This run uses the ASAP7 PDK with modified .lib files. The gates' delay, capacitance and power values were changed, so the results differ from those of the original ASAP7. The other PDK files (.lef, .gds, wire RC) are unchanged.

--- src/rtl/vga_pkg.sv ---
// rtl/vga_pkg.sv - shared 640x480@60 timing constants and reader FSM states
// Purpose : constants for the 800x525 raster, the 320x480 stored image,
//           and the frame reader state encoding.
// Ports   : none (package).
package vga_pkg;

  localparam int H_ACTIVE     = 640;
  localparam int H_FP_END     = 656;
  localparam int H_SYNC_END   = 752;
  localparam int H_TOTAL      = 800;

  localparam int V_ACTIVE     = 480;
  localparam int V_SYNC_START = 490;
  localparam int V_SYNC_END   = 492;
  localparam int V_TOTAL      = 525;

  localparam int IMG_W        = 320;
  localparam int IMG_H        = 480;

  typedef enum logic [1:0] {
    ST_IDLE       = 2'd0,
    ST_WAIT_FRAME = 2'd1,
    ST_DISPLAY    = 2'd2
  } state_t;

endpackage

--- src/rtl/vga_timing_gen.sv ---
// rtl/vga_timing_gen.sv - pixel enable, h/v raster counters and raw syncs
// Purpose : divides clk by two into a pixel enable and runs the 800x525
//           raster counters; sync/active flags decode the current count.
// Ports   : i_clk, i_rst     - clock, synchronous active-high reset
//           o_en             - pixel enable (high every other clk)
//           o_h, o_v         - current raster position
//           o_hsync, o_vsync - active-low syncs for the current position
//           o_active         - current position inside 640x480
//           o_frame_end      - current position is the last of the frame
module vga_timing_gen
  import vga_pkg::*;
(
  input  logic       i_clk,
  input  logic       i_rst,
  output logic       o_en,
  output logic [9:0] o_h,
  output logic [9:0] o_v,
  output logic       o_hsync,
  output logic       o_vsync,
  output logic       o_active,
  output logic       o_frame_end
);

  logic       r_en;
  logic [9:0] r_h;
  logic [9:0] r_v;
  logic       w_h_last;
  logic       w_v_last;

  assign w_h_last = (r_h == 10'(H_TOTAL - 1));
  assign w_v_last = (r_v == 10'(V_TOTAL - 1));

  always_ff @(posedge i_clk) begin
    if (i_rst) begin
      r_en <= 1'b0;
      r_h  <= '0;
      r_v  <= '0;
    end else begin
      r_en <= ~r_en;
      if (r_en) begin
        if (w_h_last) begin
          r_h <= '0;
          r_v <= w_v_last ? 10'd0 : r_v + 10'd1;
        end else begin
          r_h <= r_h + 10'd1;
        end
      end
    end
  end

  assign o_en        = r_en;
  assign o_h         = r_h;
  assign o_v         = r_v;
  assign o_hsync     = ~((r_h >= 10'(H_FP_END)) && (r_h < 10'(H_SYNC_END)));
  assign o_vsync     = ~((r_v >= 10'(V_SYNC_START)) && (r_v < 10'(V_SYNC_END)));
  assign o_active    = (r_h < 10'(H_ACTIVE)) && (r_v < 10'(V_ACTIVE));
  assign o_frame_end = w_h_last && w_v_last;

endmodule

--- src/rtl/vga_frame_reader.sv ---
// rtl/vga_frame_reader.sv - streams a 320x480 grayscale image onto a 640x480 VGA raster
// Purpose : generates pixel memory addresses, gates display on whole frames
//           via a small FSM, and registers colour and syncs together.
// Ports   : i_clk, i_rst          - clock, synchronous active-high reset
//           i_done640             - pixel memory loaded (level)
//           i_pixel               - memory data for o_address (combinational)
//           o_address             - pixel memory address
//           o_vga_clk             - pixel clock (= pixel enable)
//           o_hsync, o_vsync      - active-low syncs, aligned with colour
//           o_blank_n, o_sync_n   - DAC blank (high in active area), sync tied 0
//           o_red/o_green/o_blue  - grayscale colour
//           o_frame_start         - one-clk pulse as a displayed frame begins
module vga_frame_reader
  import vga_pkg::*;
(
  input  logic        i_clk,
  input  logic        i_rst,
  input  logic        i_done640,
  input  logic [7:0]  i_pixel,
  output logic [17:0] o_address,
  output logic        o_vga_clk,
  output logic        o_hsync,
  output logic        o_vsync,
  output logic        o_blank_n,
  output logic        o_sync_n,
  output logic [7:0]  o_red,
  output logic [7:0]  o_green,
  output logic [7:0]  o_blue,
  output logic        o_frame_start
);

  logic        w_en;
  logic [9:0]  w_h;
  logic [9:0]  w_v;
  logic        w_hsync;
  logic        w_vsync;
  logic        w_active;
  logic        w_frame_end;
  logic        w_in_image;
  logic [17:0] w_v_ext;
  logic [17:0] w_img_addr;

  state_t      r_state;
  logic [7:0]  r_rgb;
  logic        r_hsync;
  logic        r_vsync;
  logic        r_blank_n;
  logic        r_frame_start;

  vga_timing_gen u_timing (
    .i_clk       (i_clk),
    .i_rst       (i_rst),
    .o_en        (w_en),
    .o_h         (w_h),
    .o_v         (w_v),
    .o_hsync     (w_hsync),
    .o_vsync     (w_vsync),
    .o_active    (w_active),
    .o_frame_end (w_frame_end)
  );

  // v*320 + h as shift-add; v <= 479 keeps the sum within 18 bits.
  assign w_in_image = (w_h < 10'(IMG_W)) && (w_v < 10'(IMG_H));
  assign w_v_ext    = {8'd0, w_v};
  assign w_img_addr = (w_v_ext << 8) + (w_v_ext << 6) + {8'd0, w_h};
  assign o_address  = w_in_image ? w_img_addr : 18'd0;

  // Everything below samples the position that is current at the enable
  // edge, so colour and syncs leave together one pixel period later.
  always_ff @(posedge i_clk) begin
    if (i_rst) begin
      r_state       <= ST_IDLE;
      r_rgb         <= 8'd0;
      r_hsync       <= 1'b1;
      r_vsync       <= 1'b1;
      r_blank_n     <= 1'b0;
      r_frame_start <= 1'b0;
    end else begin
      r_frame_start <= 1'b0;
      if (w_en) begin
        r_frame_start <= (r_state == ST_DISPLAY) && (w_h == 10'd0) && (w_v == 10'd0);
        r_rgb         <= ((r_state == ST_DISPLAY) && w_in_image) ? i_pixel : 8'd0;
        r_hsync       <= w_hsync;
        r_vsync       <= w_vsync;
        r_blank_n     <= w_active;
        case (r_state)
          ST_IDLE:       if (i_done640)   r_state <= ST_WAIT_FRAME;
          // Entering DISPLAY only on the last raster position means a
          // late i_done640 never shows a partial frame.
          ST_WAIT_FRAME: if (w_frame_end) r_state <= ST_DISPLAY;
          ST_DISPLAY:    if (!i_done640)  r_state <= ST_IDLE;
          default:                        r_state <= ST_IDLE;
        endcase
      end
    end
  end

  assign o_vga_clk     = w_en;
  assign o_hsync       = r_hsync;
  assign o_vsync       = r_vsync;
  assign o_blank_n     = r_blank_n;
  assign o_sync_n      = 1'b0;
  assign o_red         = r_rgb;
  assign o_green       = r_rgb;
  assign o_blue        = r_rgb;
  assign o_frame_start = r_frame_start;

endmodule

--- config.mk ---
export PLATFORM = asap7
export DESIGN_NAME = vga_frame_reader
export DESIGN_NICKNAME = d
export VERILOG_FILES = /design/src/rtl/vga_pkg.sv /design/src/rtl/vga_timing_gen.sv /design/src/rtl/vga_frame_reader.sv
export SDC_FILE = /design/constraint.sdc
export NUM_CORES = 1
export LEC_CHECK = 0
export ABC_CLOCK_PERIOD_IN_PS = 970
export BUFFER_PORTS_ARGS = -buffer_cell BUFx2_ASAP7_75t_R
export CELL_PAD_IN_SITES_DETAIL_PLACEMENT = 0
export CELL_PAD_IN_SITES_GLOBAL_PLACEMENT = 1
export CORE_AREA = 1 1 10.9 11.1
export CORNER = WC
export CTS_BUF_LIST = BUFx8_ASAP7_75t_R
export DETAILED_ROUTE_END_ITERATION = 16
export DIE_AREA = 0 0 11.9 12.1
export HOLD_SLACK_MARGIN = 10.0
export PLACE_DENSITY_LB_ADDON = 0.1
export SLEW_MARGIN = 20
export SYNTH_ARGS = -nofsm -noshare
export SYNTH_HDL_FRONTEND = slang
export SYNTH_SLANG_ARGS = --single-unit
export WC_NLDM_LIB_FILES = /design/modified/asap7sc7p5t_AO_RVT_SS_nldm_211120.lib /design/modified/asap7sc7p5t_INVBUF_RVT_SS_nldm_220122.lib /design/modified/asap7sc7p5t_OA_RVT_SS_nldm_211120.lib /design/modified/asap7sc7p5t_SIMPLE_RVT_SS_nldm_211120.lib /design/modified/asap7sc7p5t_SEQ_RVT_SS_nldm_220123.lib
--- constraint.sdc ---
# times in ps, capacitances in fF
create_clock -name i_clk -period 970 [get_ports i_clk]
set_input_delay 194 -clock i_clk [delete_from_list [all_inputs] [get_ports i_clk]]
set_output_delay 194 -clock i_clk [all_outputs]
set_load 1 [all_outputs]
--- asap7_excerpts/config.mk ---
# Some lines of asap7/config.mk
# The design's config.mk overrides what is set with ?=.
export DONT_USE_CELLS          = *x1p*_ASAP7* *xp*_ASAP7*
export DONT_USE_CELLS          += SDF* ICG*
export IO_PLACER_H             ?= M4
export IO_PLACER_V             ?= M5
export PLACE_DENSITY ?= 0.60
export MIN_ROUTING_LAYER       ?= M2
export MIN_CLK_ROUTING_LAYER   ?= M4
export MAX_ROUTING_LAYER       ?= M7
--- asap7_excerpts/tech.lef ---
# Some lines of asap7/lef/asap7_tech_1x_201209.lef
LAYER M1
  TYPE ROUTING ;
  DIRECTION VERTICAL ;
  PITCH 0.036 ;
  WIDTH 0.018 ;
END M1
LAYER M2
  TYPE ROUTING ;
  DIRECTION HORIZONTAL ;
  WIDTH 0.018 ;
  PITCH 0.045 0.036 ;
END M2
LAYER M3
  TYPE ROUTING ;
  DIRECTION VERTICAL ;
  PITCH 0.036 ;
  WIDTH 0.018 ;
END M3
LAYER M4
  TYPE ROUTING ;
  DIRECTION HORIZONTAL ;
  PITCH 0.048 ;
  WIDTH 0.024 ;
END M4
LAYER M5
  TYPE ROUTING ;
  DIRECTION VERTICAL ;
  PITCH 0.048 ;
  WIDTH 0.024 ;
END M5
LAYER M6
  TYPE ROUTING ;
  DIRECTION HORIZONTAL ;
  PITCH 0.064 ;
  WIDTH 0.032 ;
END M6
LAYER M7
  TYPE ROUTING ;
  DIRECTION VERTICAL ;
  PITCH 0.064 ;
  WIDTH 0.032 ;
  TYPE ROUTING ;
  DIRECTION VERTICAL ;
END M7
# Some lines of asap7/lef/asap7sc7p5t_28_R_1x_220121a.lef
SITE asap7sc7p5t
  CLASS CORE ;
  SIZE 0.054 BY 0.270 ;
END asap7sc7p5t
--- asap7_excerpts/setRC.tcl ---
# Some lines of asap7/setRC.tcl
# kohm/um and fF/um, for estimates until the routed wires are extracted.
set_layer_rc -layer M2 -resistance 4.62311E-02 -capacitance 1.84542E-01
set_layer_rc -layer M3 -resistance 3.63251E-02 -capacitance 1.53955E-01
set_layer_rc -layer M4 -resistance 2.03083E-02 -capacitance 1.89434E-01
set_layer_rc -layer M5 -resistance 1.93005E-02 -capacitance 1.71593E-01
set_layer_rc -layer M6 -resistance 1.18619E-02 -capacitance 1.76146E-01
set_layer_rc -layer M7 -resistance 1.25311E-02 -capacitance 1.47030E-01
set_wire_rc -signal -resistance 3.23151E-02 -capacitance 1.73323E-01
set_wire_rc -clock -resistance 5.13971E-02 -capacitance 1.44549E-01
--- asap7_excerpts/modified/cells.lib ---
/* modified .lib: these are not the original PDK's values */
/* An excerpt, not the whole library; the values are the modified ones that the flow read. Cells:
   for some kinds of gate, the type with the most total area after synthesis (run 1). Some cells of
   the worst setup path after synthesis (run 1) are included. Some of that path's arcs have their
   delay table, with only the index points near the path's slews and loads. Further tables are
   examples, with their first few index points only. Units and nominal conditions, the same in each
   file, are given once. Everything else is left out. */
/* /design/modified/asap7sc7p5t_AO_RVT_SS_nldm_211120.lib (modified) */
library (asap7sc7p5t_AO_RVT_SS_nldm_211120) {
  delay_model : table_lookup;
  capacitive_load_unit (1,ff);
  leakage_power_unit : "1pW";
  time_unit : "1ps";
  voltage_unit : "1V";
  nom_voltage : 0.63;
  lu_table_template (delay_template_7x7_x1) {
    variable_1 : input_net_transition;
    variable_2 : total_output_net_capacitance;
  }
  cell (AO32x1_ASAP7_75t_R) {
    area : 0.11664;
    leakage_power () {
      value : 929.543;
    }
    pin (Y) {
      direction : output;
      function : "(A1 * A2 * A3) + (B1 * B2)";
    }
    pin (A1) {
      direction : input;
      capacitance : 0.523015;
      rise_capacitance : 0.519799;
      fall_capacitance : 0.523015;
    }
    pin (A2) {
      direction : input;
      capacitance : 0.428796;
      rise_capacitance : 0.428796;
      fall_capacitance : 0.425793;
    }
    pin (A3) {
      direction : input;
      capacitance : 0.482892;
      rise_capacitance : 0.482892;
      fall_capacitance : 0.478614;
    }
    pin (B1) {
      direction : input;
      capacitance : 0.465239;
      rise_capacitance : 0.465239;
      fall_capacitance : 0.464976;
    }
    pin (B2) {
      direction : input;
      capacitance : 0.417865;
      rise_capacitance : 0.417865;
      fall_capacitance : 0.413172;
    }
  }
  cell (AOI211x1_ASAP7_75t_R) {
    area : 0.17496;
    pin (Y) {
      direction : output;
      function : "(!A1 * !B * !C) + (!A2 * !B * !C)";
      timing () {
        related_pin : "A1";
        timing_sense : negative_unate;
        timing_type : combinational;
        cell_fall (delay_template_7x7_x1) {
          index_1 ("20, 40, 80, 160");
          index_2 ("0.72, 1.44, 2.88");
          values ( \
            "32.5271, 41.3558, 58.8953", \
            "39.5098, 48.6148, 66.1179", \
            "50.7643, 61.5838, 80.4024", \
            "68.4967, 81.2799, 104.313" \
          );
        }
      }
    }
    pin (A1) {
      direction : input;
      capacitance : 0.852019;
      rise_capacitance : 0.84911;
      fall_capacitance : 0.852019;
    }
    pin (A2) {
      direction : input;
      capacitance : 0.944005;
      rise_capacitance : 0.933364;
      fall_capacitance : 0.944005;
    }
    pin (B) {
      direction : input;
      capacitance : 0.91853;
      rise_capacitance : 0.908748;
      fall_capacitance : 0.91853;
    }
    pin (C) {
      direction : input;
      capacitance : 1.01294;
      rise_capacitance : 1.01294;
      fall_capacitance : 1.00974;
    }
  }
}
/* /design/modified/asap7sc7p5t_INVBUF_RVT_SS_nldm_220122.lib (modified) */
library (asap7sc7p5t_INVBUF_RVT_SS_nldm_211120) {
  lu_table_template (delay_template_7x7_x1) {
    variable_1 : input_net_transition;
    variable_2 : total_output_net_capacitance;
  }
  power_lut_template (power_template_7x7_x1) {
    variable_1 : input_transition_time;
    variable_2 : total_output_net_capacitance;
  }
  cell (BUFx2_ASAP7_75t_R) {
    area : 0.0729;
    leakage_power () {
      value : 1263.55;
    }
    pin (Y) {
      direction : output;
      function : "A";
      timing () {
        related_pin : "A";
        timing_sense : positive_unate;
        timing_type : combinational;
        cell_rise (delay_template_7x7_x1) {
          index_1 ("40, 80, 160");
          index_2 ("5.76, 11.52");
          values ( \
            "50.1242, 68.1722", \
            "60.2775, 78.4528", \
            "74.2891, 92.5739" \
          );
        }
      }
      internal_power () {
        related_pin : "A";
        rise_power (power_template_7x7_x1) {
          index_1 ("5, 10");
          index_2 ("1.44, 2.88");
          values ( \
            "0.136934, 0.143171", \
            "0.135041, 0.141069" \
          );
        }
      }
    }
    pin (A) {
      direction : input;
      capacitance : 0.562215;
      rise_capacitance : 0.562215;
      fall_capacitance : 0.562076;
    }
  }
  cell (INVx1_ASAP7_75t_R) {
    area : 0.04374;
    leakage_power () {
      value : 586.941;
    }
    pin (Y) {
      direction : output;
      function : "!A";
      timing () {
        related_pin : "A";
        timing_sense : negative_unate;
        timing_type : combinational;
        cell_rise (delay_template_7x7_x1) {
          index_1 ("5, 10");
          index_2 ("0.72, 1.44");
          values ( \
            "10.4328, 15.3545", \
            "12.2908, 17.2464" \
          );
        }
      }
    }
    pin (A) {
      direction : input;
      capacitance : 0.596129;
      rise_capacitance : 0.596129;
      fall_capacitance : 0.595455;
    }
  }
}
/* /design/modified/asap7sc7p5t_OA_RVT_SS_nldm_211120.lib (modified) */
library (asap7sc7p5t_OA_RVT_SS_nldm_211120) {
  lu_table_template (delay_template_7x7_x1) {
    variable_1 : input_net_transition;
    variable_2 : total_output_net_capacitance;
  }
  cell (OA31x2_ASAP7_75t_R) {
    area : 0.2187;
    pin (Y) {
      direction : output;
      function : "(A1 * B1) + (A2 * B1) + (A3 * B1)";
      timing () {
        related_pin : "A3";
        timing_sense : positive_unate;
        timing_type : combinational;
        cell_rise (delay_template_7x7_x1) {
          index_1 ("160, 320");
          index_2 ("1.44, 2.88, 5.76");
          values ( \
            "95.6113, 104.111, 117.947", \
            "126.281, 135.697, 150.413" \
          );
        }
      }
    }
    pin (A1) {
      direction : input;
      capacitance : 0.919688;
      rise_capacitance : 0.908543;
      fall_capacitance : 0.919688;
    }
    pin (A2) {
      direction : input;
      capacitance : 0.924458;
      rise_capacitance : 0.915896;
      fall_capacitance : 0.924458;
    }
    pin (A3) {
      direction : input;
      capacitance : 1.12458;
      rise_capacitance : 1.12458;
      fall_capacitance : 1.12106;
    }
    pin (B1) {
      direction : input;
      capacitance : 0.522097;
      rise_capacitance : 0.522097;
      fall_capacitance : 0.515712;
    }
  }
  cell (OAI21x1_ASAP7_75t_R) {
    area : 0.11664;
    leakage_power () {
      value : 1871.03;
    }
    pin (Y) {
      direction : output;
      function : "(!A1 * !A2) + (!B)";
    }
    pin (A1) {
      direction : input;
      capacitance : 1.15163;
      rise_capacitance : 1.15163;
      fall_capacitance : 1.1407;
    }
    pin (A2) {
      direction : input;
      capacitance : 0.979291;
      rise_capacitance : 0.979291;
      fall_capacitance : 0.977199;
    }
    pin (B) {
      direction : input;
      capacitance : 1.30767;
      rise_capacitance : 1.30664;
      fall_capacitance : 1.30767;
    }
  }
}
/* /design/modified/asap7sc7p5t_SIMPLE_RVT_SS_nldm_211120.lib (modified) */
library (asap7sc7p5t_SIMPLE_RVT_SS_nldm_211120) {
  lu_table_template (delay_template_7x7_x1) {
    variable_1 : input_net_transition;
    variable_2 : total_output_net_capacitance;
  }
  power_lut_template (power_template_7x7_x1) {
    variable_1 : input_transition_time;
    variable_2 : total_output_net_capacitance;
  }
  cell (AND3x1_ASAP7_75t_R) {
    area : 0.08748;
    leakage_power () {
      value : 708.666;
    }
    pin (Y) {
      direction : output;
      function : "(A * B * C)";
      timing () {
        related_pin : "A";
        timing_sense : positive_unate;
        timing_type : combinational;
        cell_rise (delay_template_7x7_x1) {
          index_1 ("5, 10, 20");
          index_2 ("0.72, 1.44");
          values ( \
            "37.2174, 43.9878", \
            "38.6223, 45.3528", \
            "41.8425, 48.5928" \
          );
        }
      }
    }
    pin (A) {
      direction : input;
      capacitance : 0.449908;
      rise_capacitance : 0.448578;
      fall_capacitance : 0.449908;
    }
    pin (B) {
      direction : input;
      capacitance : 0.419129;
      rise_capacitance : 0.419129;
      fall_capacitance : 0.411627;
    }
    pin (C) {
      direction : input;
      capacitance : 0.418481;
      rise_capacitance : 0.418481;
      fall_capacitance : 0.409529;
    }
  }
  cell (FAx1_ASAP7_75t_R) {
    area : 0.20412;
    leakage_power () {
      value : 1465.78;
    }
    pin (CON) {
      direction : output;
      function : "(!A * !B) + (!A * !CI) + (!B * !CI)";
    }
    pin (SN) {
      direction : output;
      function : "(A * B * !CI) + (A * !B * CI) + (!A * B * CI) + (!A * !B * !CI)";
      timing () {
        related_pin : "CI";
        timing_sense : non_unate;
        timing_type : combinational;
        cell_rise (delay_template_7x7_x1) {
          index_1 ("20, 40, 80");
          index_2 ("2.88, 5.76");
          values ( \
            "125.015, 211.438", \
            "132.666, 218.324", \
            "146.316, 232.534" \
          );
        }
      }
    }
    pin (A) {
      direction : input;
      capacitance : 1.84956;
      rise_capacitance : 1.84956;
      fall_capacitance : 1.84593;
    }
    pin (B) {
      direction : input;
      capacitance : 2.02375;
      rise_capacitance : 2.02263;
      fall_capacitance : 2.02375;
    }
    pin (CI) {
      direction : input;
      capacitance : 1.53571;
      rise_capacitance : 1.53065;
      fall_capacitance : 1.53571;
    }
  }
  cell (NAND2x1_ASAP7_75t_R) {
    area : 0.08748;
    leakage_power () {
      value : 622.139;
    }
    pin (Y) {
      direction : output;
      function : "(!A) + (!B)";
      timing () {
        related_pin : "B";
        timing_sense : negative_unate;
        timing_type : combinational;
        cell_rise (delay_template_7x7_x1) {
          index_1 ("20, 40");
          index_2 ("0.72, 1.44, 2.88");
          values ( \
            "21.584, 27.4532, 39.1963", \
            "28.4198, 36.1469, 48.2437" \
          );
        }
      }
    }
    pin (A) {
      direction : input;
      capacitance : 0.832409;
      rise_capacitance : 0.832409;
      fall_capacitance : 0.803178;
    }
    pin (B) {
      direction : input;
      capacitance : 0.832;
      rise_capacitance : 0.831917;
      fall_capacitance : 0.832;
    }
  }
  cell (NOR2x1_ASAP7_75t_R) {
    area : 0.08748;
    leakage_power () {
      value : 622.164;
    }
    pin (Y) {
      direction : output;
      function : "(!A * !B)";
      timing () {
        related_pin : "B";
        timing_sense : negative_unate;
        timing_type : combinational;
        cell_fall (delay_template_7x7_x1) {
          index_1 ("40, 80");
          index_2 ("1.44, 2.88");
          values ( \
            "32.5101, 42.7514", \
            "44.3781, 58.4322" \
          );
        }
      }
    }
    pin (A) {
      direction : input;
      capacitance : 0.930803;
      rise_capacitance : 0.903961;
      fall_capacitance : 0.930803;
    }
    pin (B) {
      direction : input;
      capacitance : 0.946097;
      rise_capacitance : 0.946097;
      fall_capacitance : 0.944392;
    }
  }
  cell (OR3x1_ASAP7_75t_R) {
    area : 0.08748;
    leakage_power () {
      value : 877.27;
    }
    pin (Y) {
      direction : output;
      function : "(A) + (B) + (C)";
      timing () {
        related_pin : "A";
        timing_sense : positive_unate;
        timing_type : combinational;
        cell_fall (delay_template_7x7_x1) {
          index_1 ("40, 80");
          index_2 ("0.72, 1.44");
          values ( \
            "63.8892, 71.082", \
            "76.2254, 84.0246" \
          );
        }
      }
    }
    pin (A) {
      direction : input;
      capacitance : 0.488769;
      rise_capacitance : 0.488769;
      fall_capacitance : 0.488111;
    }
    pin (B) {
      direction : input;
      capacitance : 0.454704;
      rise_capacitance : 0.448835;
      fall_capacitance : 0.454704;
    }
    pin (C) {
      direction : input;
      capacitance : 0.455167;
      rise_capacitance : 0.447216;
      fall_capacitance : 0.455167;
    }
  }
  cell (TIELOx1_ASAP7_75t_R) {
    area : 0.04374;
    leakage_power () {
      value : 0.983164;
    }
    pin (L) {
      direction : output;
      function : "0";
    }
  }
  cell (XNOR2x2_ASAP7_75t_R) {
    area : 0.16038;
    leakage_power () {
      value : 2787.97;
    }
    pin (Y) {
      direction : output;
      function : "(A * B) + (!A * !B)";
      timing () {
        related_pin : "A";
        timing_sense : positive_unate;
        timing_type : combinational;
        when : "B";
        cell_rise (delay_template_7x7_x1) {
          index_1 ("5, 10");
          index_2 ("1.44, 2.88, 5.76");
          values ( \
            "41.5714, 49.2434, 62.4993", \
            "43.2967, 50.9714, 64.2286" \
          );
        }
      }
      internal_power () {
        related_pin : "B";
        when : "!A";
        rise_power (power_template_7x7_x1) {
          index_1 ("5, 10");
          index_2 ("1.44, 2.88");
          values ( \
            "0.352974, 0.35801", \
            "0.349744, 0.354674" \
          );
        }
      }
    }
    pin (A) {
      direction : input;
      capacitance : 0.920235;
      rise_capacitance : 0.919405;
      fall_capacitance : 0.920235;
    }
    pin (B) {
      direction : input;
      capacitance : 0.875967;
      rise_capacitance : 0.875967;
      fall_capacitance : 0.789121;
    }
  }
}
/* /design/modified/asap7sc7p5t_SEQ_RVT_SS_nldm_220123.lib (modified) */
library (asap7sc7p5t_SEQ_RVT_SS_nldm_220123) {
  lu_table_template (delay_template_7x7) {
    variable_1 : input_net_transition;
    variable_2 : total_output_net_capacitance;
  }
  power_lut_template (passive_power_template_7x1) {
    variable_1 : input_transition_time;
  }
  cell (DFFHQNx1_ASAP7_75t_R) {
    area : 0.2916;
    leakage_power () {
      value : 2801.93;
    }
    pin (QN) {
      direction : output;
      function : "IQN";
      timing () {
        related_pin : "CLK";
        timing_sense : non_unate;
        timing_type : rising_edge;
        cell_rise (delay_template_7x7) {
          index_1 ("5, 10");
          index_2 ("2.88, 5.76");
          values ( \
            "63.2232, 78.2122", \
            "64.5067, 79.493" \
          );
        }
      }
    }
    pin (CLK) {
      direction : input;
      capacitance : 0.5181;
      rise_capacitance : 0.518018;
      fall_capacitance : 0.5181;
      internal_power () {
        when : "(!D * !QN)";
        fall_power (passive_power_template_7x1) {
          index_1 ("5, 10, 20");
          values ( \
            "0.383607, 0.381819, 0.378337" \
          );
        }
      }
    }
    pin (D) {
      direction : input;
      capacitance : 0.608682;
      rise_capacitance : 0.608682;
      fall_capacitance : 0.601642;
    }
    ff (IQN,IQNN) {
      clocked_on : "CLK";
      next_state : "!D";
    }
  }
}
# results with the modified .lib
# [The excerpt's cells in the synthesized netlist (run 1)]
[synth_cell_usage] cell_type="DFFHQNx1" n=35 area_um2=10.206
[synth_cell_usage] cell_type="XNOR2x2" n=17 area_um2=2.726
[synth_cell_usage] cell_type="BUFx2" n=31 area_um2=2.260
[synth_cell_usage] cell_type="AND3x1" n=20 area_um2=1.750
[synth_cell_usage] cell_type="NAND2x1" n=20 area_um2=1.750
[synth_cell_usage] cell_type="INVx1" n=37 area_um2=1.618
[synth_cell_usage] cell_type="NOR2x1" n=17 area_um2=1.487
[synth_cell_usage] cell_type="OR3x1" n=16 area_um2=1.400
[synth_cell_usage] cell_type="AO32x1" n=9 area_um2=1.050
[synth_cell_usage] cell_type="OAI21x1" n=8 area_um2=0.933
[synth_cell_usage] cell_type="FAx1" n=4 area_um2=0.816
[synth_cell_usage] cell_type="OA31x2" n=1 area_um2=0.219
[synth_cell_usage] cell_type="AOI211x1" n=1 area_um2=0.175
[synth_cell_usage] cell_type="TIELOx1" n=1 area_um2=0.044
[synth_cell_usage] cell_type="types not in the excerpt (23)" n=94 area_um2=10.614
[synth_cell_usage] cell_type="all cells" n=311 area_um2=37.048

# [Slew, load and delay along the worst setup path after synthesis (run 1)]
# OpenSTA, ideal clock, no wires.
[synth_launch] kind="register to output" launch_clk_at_ps=0.0
[synth_arcs] cell_type="DFFHQNx1" pins="CLK to QN" edges="rise to rise" input_transition_ps=0.0 fanout=6 load_cap_fF=4.03 arc_delay_ps=67.9
[synth_arcs] cell_type="BUFx2" pins="A to Y" edges="rise to rise" input_transition_ps=52.6 fanout=10 load_cap_fF=6.79 arc_delay_ps=56.5
[synth_arcs] cell_type="NOR2x1" pins="B to Y" edges="rise to fall" input_transition_ps=52.3 fanout=1 load_cap_fF=1.54 arc_delay_ps=36.9
[synth_arcs] cell_type="FAx1" pins="CI to SN" edges="fall to rise" input_transition_ps=40.4 fanout=5 load_cap_fF=3.89 arc_delay_ps=162.8
[synth_arcs] cell_type="OA31x2" pins="A3 to Y" edges="rise to rise" input_transition_ps=205.8 fanout=1 load_cap_fF=0.42 arc_delay_ps=98.2
[synth_arcs] cell_type="AO22x1" pins="A2 to Y" edges="rise to rise" input_transition_ps=25.2 fanout=4 load_cap_fF=3.02 arc_delay_ps=73.7
[synth_arcs] cell_type="AOI211x1" pins="A1 to Y" edges="rise to fall" input_transition_ps=69.3 fanout=2 load_cap_fF=1.63 arc_delay_ps=60.5
[synth_arcs] cell_type="OR3x1" pins="A to Y" edges="fall to fall" input_transition_ps=76.0 fanout=1 load_cap_fF=0.83 arc_delay_ps=76.2
[synth_arcs] cell_type="NAND2x1" pins="B to Y" edges="fall to rise" input_transition_ps=28.5 fanout=1 load_cap_fF=1.00 arc_delay_ps=27.1
[synth_path_end] arrival_ps=659.9 required_time_ps=776.0 setup_slack_ps=116.1

# results with the modified .lib
==> results of run 1 <==
## power groups by stage
stage	sequential, mW	clock (mW)	combinational (mW)
after CTS	0.0299	0.0303	0.00366
after floorplan	0.0305	0	0.00281
after detailed placement	0.0309	0	0.00365
after global routing	0.0300	0.0315	0.00381
after global placement	0.0309	0	0.00341
final	0.0299	0.0298	0.00362
## routing by layer
layer	global-route usage (%)	up-vias
M2	16.2	1462
M7	0	-
M5	2.22	0
M1	-	1100
M6	0	0
M3	11.7	114
M4	2.13	35
## worst register-to-register path, stage delays in order, from the launching register on
cell	delay [ps]
DFFHQNx1	115
OR5x1	117
OR5x1	158
OR4x1	120
OR3x1	82
XNOR2x1	49
AND2x2	39
## what timing repair did
item / 4_1_cts / 5_1_grt
setup buffers: 0 / 2
endpoints found under the setup margin: 0 / 3
hold endpoints to repair: 0 / 0
gates resized for setup: 0 / 1
## registers in the layout, summed over array words and instances, names as in the netlist
register / flops
r_state: 2
u_timing.o_en: 1
u_timing.o_h: 10
o_blue: 8
o_blank_n: 1
o_hsync: 1
o_frame_start: 1
o_vsync: 1
u_timing.o_v: 10
## cell type report
class | instances | share of cell area, %
multi-input cells | 204 | 52.6
flip-flops and latches | 35 | 23.7
repair buffers | 67 | 11.7
well taps | 74 | 5.02
inverters | 37 | 3.80
clock buffers | 5 | 2.03
clock inverters | 3 | 1.09
tie cells | 1 | 0.102
## synth_stat cells (9+ instances only)
library cell and count:
XNOR2x2 17, OR3x1 16, NOR2x1 17, BUFx2 31
OR2x2 9, DFFHQNx1 35, AND3x1 20, AND2x2 15
INVx1 37, AO21x1 9, AO32x1 9, AND4x1 9
NAND2x1 20
## cell families (layout without fill, tap and decap cells)
| family | after synthesis | count (layout) | share of synthesized area, % |
|---|---|---|---|
| simple gates | 120 | 120 | 29.8 |
| buf+inv | 71 | 112 | 11.3 |
| compound gates | 48 | 48 | 15.5 |
| flops | 35 | 35 | 27.5 |
| xor+xnor | 27 | 27 | 11.8 |
| fa+ha+maj | 9 | 9 | 3.97 |
| other cells | 1 | 1 | 0.118 |
## per-stage QoR
| step | util, % | area (um2) | worst slack, ps | total power [mW] |
|---|---|---|---|---|
| floorplan | - | 37.0 | 116 | 0.0333 |
| global placement | 42.0 | 41.2 | 95.8 | 0.0343 |
| detailed placement | 42.2 | 41.5 | 86.5 | 0.0346 |
| CTS | 43.6 | 42.8 | 10.9 | 0.0639 |
| global route | 43.8 | 43.0 | 22.5 | 0.0653 |
| finish | 43.8 | 43.0 | 51.6 | 0.0633 |
## worst paths after layout
check	cells after the start	end	slack, ps
setup / recovery	11	o_address[13]	52
hold / removal	2	o_blank_n	96
hold reg to reg	2	o_blank_n	96
setup reg to reg	6	u_timing.o_v[9]	287
==> impl_metrics.yaml, run 1 <==
timing:
  fin_worst_skew_ps: 3.82
  finalSetupViolations: 0
  slew_headroom_pct: 42.4
  hold_ws_ps: 95.7
  hold_viol: 0
  rsz0062_at_grt: "no"
  worst_pin_slew_ps: 184
  slew_viol_final: 0
  min_period_ps: 918
  post-route-period-util_pct: 94.7
  finalSetupTns_ps: 0
  fmax_ghz: 1.09
cells_and_area:
  num-nets-final: 366
  layout_commonest_cell: "BUFx2"
  fin_cells: 426
  final_cell_mix: "BUFx2, INVx1, DFFHQNx1"
  multiInputGateArea_um2: 22.6
  seqCellArea_um2: 10.2
  antenna_cells: 0
  areaGrowthSynthToFinish_pct: 16.1
  drive_above_1_share_pct: 40.3
  fill_cells: 547
pwr:
  intPower_mw: 0.0459
  p_comb_share_pct: 5.7
  peakVddDrop_uv: 671
  p_sw_share_pct: 26.8
  seq_power_share_pct: 47.3
  leakagePower_nw: 460
  power_frac_clock_pct: 47.0
  switching_power_mw: 0.0170
  powerDensity_mw_per_mm2: 1470
hold_path:
  hp-class: "reg2reg"
  hold_path_startpoint: "o_blank_n"
routing:
  via_count: 2711
  postRouteAntennaNets: 0
  drt_iter0_drc: 42
  detail_route.wirelength_um: 770
  avgRoutedWirePerCell_um: 1.81
  drc: 0
  viasPerCell: 6.36
  drt_first_pass_iters: 3
  wl_m4_um: 50
  wl_m2_um: 342
  wl_m3_um: 349
  highest_layer: "M5"
grt:
  gr-usage-all-layers_pct: 6.54
  grt_max_degree: 19
  grt_pass1_wl_um: 1220
  overflow: 0
  grt_pass1_vias: 2508
logic_synthesis:
  syn_area_um2: 37.0
  synthesis.nets: 326
  async_reset_ff_share_pct: 0
  syn_inst: 311
  syn_avg_cell_area_um2: 0.119
  yosysSeqAreaShare_pct: 27.5
  yosys_most_used_dff: "DFFHQNx1"
  synth_top_area_share_pct: 27.5
  ys_types: 37
  yosysWarnings: 1
  synth_seq_cells: 35
  synth_largest_area_cell: "DFFHQNx1"
  synth_area_leaders: "DFFHQNx1, XNOR2x2, BUFx2, AND3x1, NAND2x1"
floorplanning:
  core_area_um2: 98.2
  rows: 37
  io_pins: 59
  die_y_um: 12.1
  fp.dieW_um: 11.9
  initial_utilization_pct: 37.7
  dieArea_um2: 144
clocking:
  cts_sinks: 35
  cts_tree: "done"
  clock_latency_ps: 67
  clk_pin_slew_ps: 26
  numCtsBuffers: 5
  cts_hold_buf: 0
  htree_levels: 2
  clk_path_buf_depth: 2
  ctsRootBufferMaster: "BUFx8"
worst_setup_path:
  worstSetupStartpoint: "u_timing.o_h[8]"
  worst_setup_path_start_kind: "register"
  rr_startpoint: "u_timing.o_en"
  endpoint_kind: "output pin"
  critPathMaxFanout: 7
  crit_type: "reg2out"
  crit_family: "adder cells"
  crit_chain: "INVx1, FAx1, INVx1, FAx1, INVx1, MAJx2, MAJx2, AO21x1, XOR2x2, AND2x2, BUFx2"
  worst-path-buf-inv: 4
  worst_ep_required_time_ps: 776
  crit_path_max_incr_delay_ps: 117
  critPathMostFrequentCell: "INVx1"
  cp_data_arrival_time_ps: 724
  worst_path_max_delay_cell: "FAx1"
placed_design:
  dp_hpwl_um: 600
  gp_congestion: 0.551
  place_inst: 416
  port_buffers: 57
status:
  status: "complete, no violations"
job:
  cap_violations: 0
Note: power is estimated with default switching activity, not from simulation.
==> inputs of run 2 (changes only) <==
--- a/config.mk
+++ b/config.mk
@@ -11,7 +11,7 @@
 export CELL_PAD_IN_SITES_GLOBAL_PLACEMENT = 1
 export CORE_AREA = 1 1 10.9 11.1
 export CORNER = WC
-export CTS_BUF_LIST = BUFx8_ASAP7_75t_R
+export CTS_BUF_LIST = BUFx4_ASAP7_75t_R BUFx8_ASAP7_75t_R
 export DETAILED_ROUTE_END_ITERATION = 16
 export DIE_AREA = 0 0 11.9 12.1
 export HOLD_SLACK_MARGIN = 10.0
# results with the modified .lib
==> run 2 against run 1 <==
  * Critical path type unchanged
  * Sequential share of layout area is 0.20 points higher
  * Count of clock-buffer cells in the layout unchanged
  * Non-clock buffer count is the same
  * Critical path depth did not move
  * Cell count unchanged
  * Setup slack got worse by 16 ps
==> impl_metrics.yaml, run 2 (synthesis results as in run 1) <==
hold_path:
  hold_path_startpoint: "o_blank_n"
  hp-class: "reg2reg"
cells_and_area:
  layout_commonest_cell: "BUFx2"
  areaGrowthSynthToFinish_pct: 15.1
  design_area_um2: 42.6
  fill_cells: 552
  utilization_pct: 43.4
  drive_above_1_share_pct: 40.3
  antenna_cells: 0
  fin_cells: 426
  final_cell_mix: "BUFx2, INVx1, DFFHQNx1"
  num-nets-final: 366
worst_setup_path:
  critPathMaxFanout: 7
  endpoint_kind: "output pin"
  worst_ep_required_time_ps: 776
  rr_startpoint: "u_timing.o_en"
  worstSetupStartpoint: "u_timing.o_h[8]"
  cp_data_arrival_time_ps: 740
  crit_type: "reg2out"
  worst_setup_path_start_kind: "register"
timing:
  rsz0062_at_grt: "no"
  fmax_ghz: 1.07
  hold_viol: 0
  fin_worst_skew_ps: 6.63
  fin_ws_ps: 35.8
  slew_viol_final: 0
  post-route-period-util_pct: 96.3
  finalSetupTns_ps: 0
  worst_pin_slew_ps: 183
  min_period_ps: 934
  hold_ws_ps: 95.3
  slew_headroom_pct: 42.7
  finalSetupViolations: 0
routing:
  detail_route.wirelength_um: 775
  postRouteAntennaNets: 0
  drt_first_pass_iters: 3
  viasPerCell: 6.38
  drc: 0
  via_count: 2719
  drt_iter0_drc: 45
  avgRoutedWirePerCell_um: 1.82
placed_design:
  place_inst: 416
  gp_congestion: 0.551
  pre_cts_ws_ps: 86.5
  port_buffers: 57
  dp_hpwl_um: 600
  place_area_um2: 41.5
pwr:
  peakVddDrop_uv: 569
  design_power_total_mw: 0.0563
  leakagePower_nw: 455
  powerDensity_mw_per_mm2: 1320
grt:
  grt_max_degree: 19
  overflow: 0
  gr-usage-all-layers_pct: 6.49
  grt_pass1_wl_um: 1220
  grt_pass1_vias: 2508
clocking:
  clk_pin_slew_ps: 40
  htree_levels: 2
  cts_tree: "done"
  clock_latency_ps: 81
  numCtsBuffers: 5
  ctsRootBufferMaster: "BUFx4"
  cts_sinks: 35
  clk_path_buf_depth: 2
  cts_hold_buf: 0
floorplanning:
  rows: 37
  die_y_um: 12.1
  initial_utilization_pct: 37.7
  core_area_um2: 98.2
  dieArea_um2: 144
  fp.dieW_um: 11.9
  io_pins: 59
job:
  cap_violations: 0
status:
  status: "complete, no violations"
[run 2: final cells by class]
class / instances / area [um2] / share of cell area, %
clock buffer: 5 / 0.510 / 1.20
sequential: 35 / 10.2 / 23.9
timing repair buffer: 67 / 5.02 / 11.8
multi-input combinational: 204 / 22.6 / 53.0
tie: 1 / 0.0437 / 0.103
inverter: 37 / 1.63 / 3.83
clock inverter: 3 / 0.467 / 1.09
tap: 74 / 2.16 / 5.06
[run 2: final timing paths]
| kind | end | cells after the start | slack [ps] |
|---|---|---|---|
| worst min register to register | o_blank_n | 2 | 95 |
| worst min-delay path | o_blank_n | 2 | 95 |
| worst max-delay path | o_address[13] | 11 | 36 |
| worst max register to register | u_timing.o_v[9] | 6 | 282 |
[run 2: timing repair]
item,4_1_cts,5_1_grt
endpoints found under the setup margin,2,1
resized for setup,0,1
pin swaps,2,0
gates cloned,0,0
setup buffers,2,0
[run 2: metal layers]
metal / part of all wire, % / global-route usage [%] / routed length, um
M3: 45 / 11.7 / 352
M2: 44 / 16.1 / 342
M7: 0 / 0 / 0
M4: 7.0 / 2.13 / 54
M5: 3.4 / 1.96 / 26
M6: 0 / 0 / 0
[run 2: report_power, final]
group | internal [mW] | leakage [nW] | switching, mW
combinational | 0.00181 | 365 | 0.00145
sequential | 0.0288 | 80.7 | 0.000842
clock | 0.00866 | 8.86 | 0.0142
total | 0.0393 | 455 | 0.0165
[run 2: worst max-delay path, cell delays in order, from the launching register on]
cell      delay, ps
DFFHQNx1         82
INVx1            43
FAx1            117
INVx1            40
FAx1             56
INVx1            28
MAJx2            50
MAJx2            55
AO21x1           59
XOR2x2           70
AND2x2           33
BUFx2            26
==> inputs of run 3 (changes only) <==
--- a/config.mk
+++ b/config.mk
@@ -9,15 +9,17 @@
 export BUFFER_PORTS_ARGS = -buffer_cell BUFx2_ASAP7_75t_R
 export CELL_PAD_IN_SITES_DETAIL_PLACEMENT = 0
 export CELL_PAD_IN_SITES_GLOBAL_PLACEMENT = 1
-export CORE_AREA = 1 1 10.9 11.1
+export CORE_AREA = 1 1 11.7 11.9
 export CORNER = WC
 export CTS_BUF_LIST = BUFx4_ASAP7_75t_R BUFx8_ASAP7_75t_R
 export DETAILED_ROUTE_END_ITERATION = 16
-export DIE_AREA = 0 0 11.9 12.1
+export DIE_AREA = 0 0 12.7 12.9
 export HOLD_SLACK_MARGIN = 10.0
 export PLACE_DENSITY_LB_ADDON = 0.1
 export SLEW_MARGIN = 20
 export SYNTH_ARGS = -nofsm -noshare
 export SYNTH_HDL_FRONTEND = slang
+export SYNTH_HIERARCHICAL = 1
+export SYNTH_MINIMUM_KEEP_SIZE = 0
 export SYNTH_SLANG_ARGS = --single-unit
 export WC_NLDM_LIB_FILES = /design/modified/asap7sc7p5t_AO_RVT_SS_nldm_211120.lib /design/modified/asap7sc7p5t_INVBUF_RVT_SS_nldm_220122.lib /design/modified/asap7sc7p5t_OA_RVT_SS_nldm_211120.lib /design/modified/asap7sc7p5t_SIMPLE_RVT_SS_nldm_211120.lib /design/modified/asap7sc7p5t_SEQ_RVT_SS_nldm_220123.lib
# results with the modified .lib
==> run 3 against run 2 <==
  * Power rose by 3.2%
  * Register-to-register slack improved by 62 ps
  * Synthesized cell count grew 21%
  * Critical path type unchanged
  * Largest cell class unchanged
  * Design area rose by 14%
  * Largest power group unchanged
  * Sequential share of layout area down 2.9 points
==> impl_metrics.yaml, run 3 <==
logic_synthesis:
  yosysWarnings: 33
  yosys.area_share.simple_pct: 33.3
  synth_area_leaders: "DFFHQNx1, AND2x2, INVx1, BUFx2, XNOR2x2"
  yosys.area_share.xor_xnor_pct: 9.29
  ys_types: 40
  yosys_most_used_dff: "DFFHQNx1"
  synth_comb_area_leader: "simple AND/OR/NAND/NOR gates"
  synth_seq_cells: 35
  synth_compound_area_share_pct: 18.1
  async_reset_ff_share_pct: 0
  synth_common_cells: "INVx1, DFFHQNx1, AND2x2, BUFx2, AND3x1"
  synth_top_area_share_pct: 23.5
  synthAdderAreaFrac_pct: 3.22
  post-synth-top-count-cell: "INVx1"
  synthesis.nets: 389
  syn_avg_cell_area_um2: 0.116
  yosysSeqAreaShare_pct: 23.5
  syn_area_um2: 43.5
  syn_inst: 375
  synth_largest_area_cell: "DFFHQNx1"
cells_and_area:
  areaGrowthSynthToFinish_pct: 11.5
  fin_cells: 491
  final_cell_mix: "BUFx2, INVx1, DFFHQNx1"
  num-nets-final: 424
  drive_above_1_share_pct: 43.6
  layout_commonest_cell: "BUFx2"
  antenna_cells: 0
  fill_cells: 631
floorplanning:
  die_y_um: 12.9
  fp.dieW_um: 12.7
  io_pins: 59
  core_area_um2: 115
  dieArea_um2: 164
  rows: 40
  initial_utilization_pct: 37.9
clocking:
  clk_pin_slew_ps: 35
  numCtsBuffers: 5
  htree_levels: 2
  clk_path_buf_depth: 2
  ctsRootBufferMaster: "BUFx4"
  cts_sinks: 35
  cts_tree: "done"
  clock_latency_ps: 79
job:
  cap_violations: 0
timing:
  hold_ws_ps: 92.5
  slew_headroom_pct: 31.5
  finalSetupTns_ps: 0
  rsz0062_at_grt: "no"
  slew_viol_final: 0
  fin_worst_skew_ps: 4.65
  hold_viol: 0
  finalSetupViolations: 0
  worst_pin_slew_ps: 219
  post-route-period-util_pct: 96.2
  fin_ws_ps: 36.9
  min_period_ps: 933
  fmax_ghz: 1.07
routing:
  postRouteAntennaNets: 0
  drt_first_pass_iters: 2
  detail_route.wirelength_um: 885
  drt_iter0_drc: 99
  avgRoutedWirePerCell_um: 1.80
  via_count: 3169
  viasPerCell: 6.45
  drc: 0
pwr:
  leakagePower_nw: 516
  power_frac_clock_pct: 40.3
  p_sw_share_pct: 27.6
  seq_power_share_pct: 51.1
  switching_power_mw: 0.0160
  powerDensity_mw_per_mm2: 1200
  intPower_mw: 0.0415
  peakVddDrop_uv: 566
  p_comb_share_pct: 8.6
worst_setup_path:
  worst_setup_path_start_kind: "register"
  crit_type: "reg2out"
  worst_ep_required_time_ps: 776
  cp_data_arrival_time_ps: 739
  crit_chain: "INVx2, FAx1, INVx1, FAx1, INVx1, MAJx2, MAJx2, AO221x1, XOR2x2, AND2x2, BUFx2"
  critPathMaxFanout: 6
  worst_path_max_delay_cell: "FAx1"
  endpoint_kind: "output pin"
  crit_path_max_incr_delay_ps: 86
grt:
  grt_max_degree: 18
  grt_pass1_vias: 2971
  gr-usage-all-layers_pct: 6.54
  busiest_layer: "M2"
  use_m2_pct: 15.3
  grt_pass1_wl_um: 1420
  grtUsagem4_pct: 1.71
  overflow: 0
  m3_usage_pct: 12.8
status:
  status: "complete, no violations"
placed_design:
  place_inst: 480
  dp_hpwl_um: 699
  pre_cts_ws_ps: 79.8
  port_buffers: 57
  gp_congestion: 0.523
hold_path:
  hp-class: "reg2reg"
-- run 3: changes by cell type after synthesis, moves of 7 or more --
cell / before / now
OR4x1: 6 / 13
AND2x2: 15 / 34
INVx1: 37 / 58
OAI21x1: 8 / 1
AND2x4: 0 / 8
-- run 3: final cells by class --
class	instances	area, um2	share of cell area [%]
Sequential cell	35	10.2	21.0
Clock buffer	7	0.714	1.47
Inverter	60	2.73	5.62
Timing Repair Buffer	63	4.62	9.53
Tie cell	1	0.0437	0.0902
Tap cell	80	2.33	4.81
Multi-Input combinational cell	244	27.8	57.3
Clock inverter	1	0.0729	0.150
-- run 3: critical path, delay by kind of cell (launching register included) --
family | cells | cell delay (ps)
flops | 1 | 75
fa+ha+maj | 4 | 248
compound gates | 1 | 86
buf+inv | 4 | 137
xor+xnor | 1 | 80
simple gates | 1 | 34
-- run 3: what timing repair did --
item	in CTS	in global routing
pin swaps	0	2
endpoints found under the setup margin	3	6
gates resized for setup	0	3
hold buffers	0	0
endpoints found under the hold margin	0	0
setup buffers	1	2
-- run 3: final timing paths --
kind,startpoint,to,slack (ps),cells past startpoint
setup / recovery,u_timing/o_v[0],o_address[13],37,11
setup reg to reg,u_timing/o_h[6],o_blue[5],344,7
hold / removal,o_blue[7],o_blue[7],92,2
hold reg to reg,o_blue[7],o_blue[7],92,2
-- run 3: per-stage QoR --
step	area [um2]	util, %	total power, mW
finish	48.5	42.2	0.0580
global route	48.5	42.2	0.0598
CTS	48.3	42.0	0.0584
detailed placement	47.4	41.3	0.0358
global placement	47.4	41.3	0.0359
floorplan	43.5	-	0.0345
-- run 3: kinds of logic after synthesis --
logic type,after synthesis
other cells,1
flops,35
compound gates,59
fa+ha+maj,9
xor+xnor,25
buf+inv,95
simple gates,151
-- run 3: metal layers --
layer | vias up | wire length, um
M5 | 0 | 32
M6 | 0 | 0
M1 | 1305 | -
M7 | - | 0
M4 | 37 | 56
M2 | 1695 | 378
M3 | 132 | 418
-- run 3: power by group through the flow --
stage / combinational, mW / clock (mW) / sequential (mW)
floorplan: 0.00381 / 0 / 0.0307
global placement: 0.00504 / 0 / 0.0309
detailed placement: 0.00502 / 0 / 0.0308
CTS: 0.00503 / 0.0237 / 0.0297
global route: 0.00527 / 0.0248 / 0.0297
finish: 0.00496 / 0.0234 / 0.0297
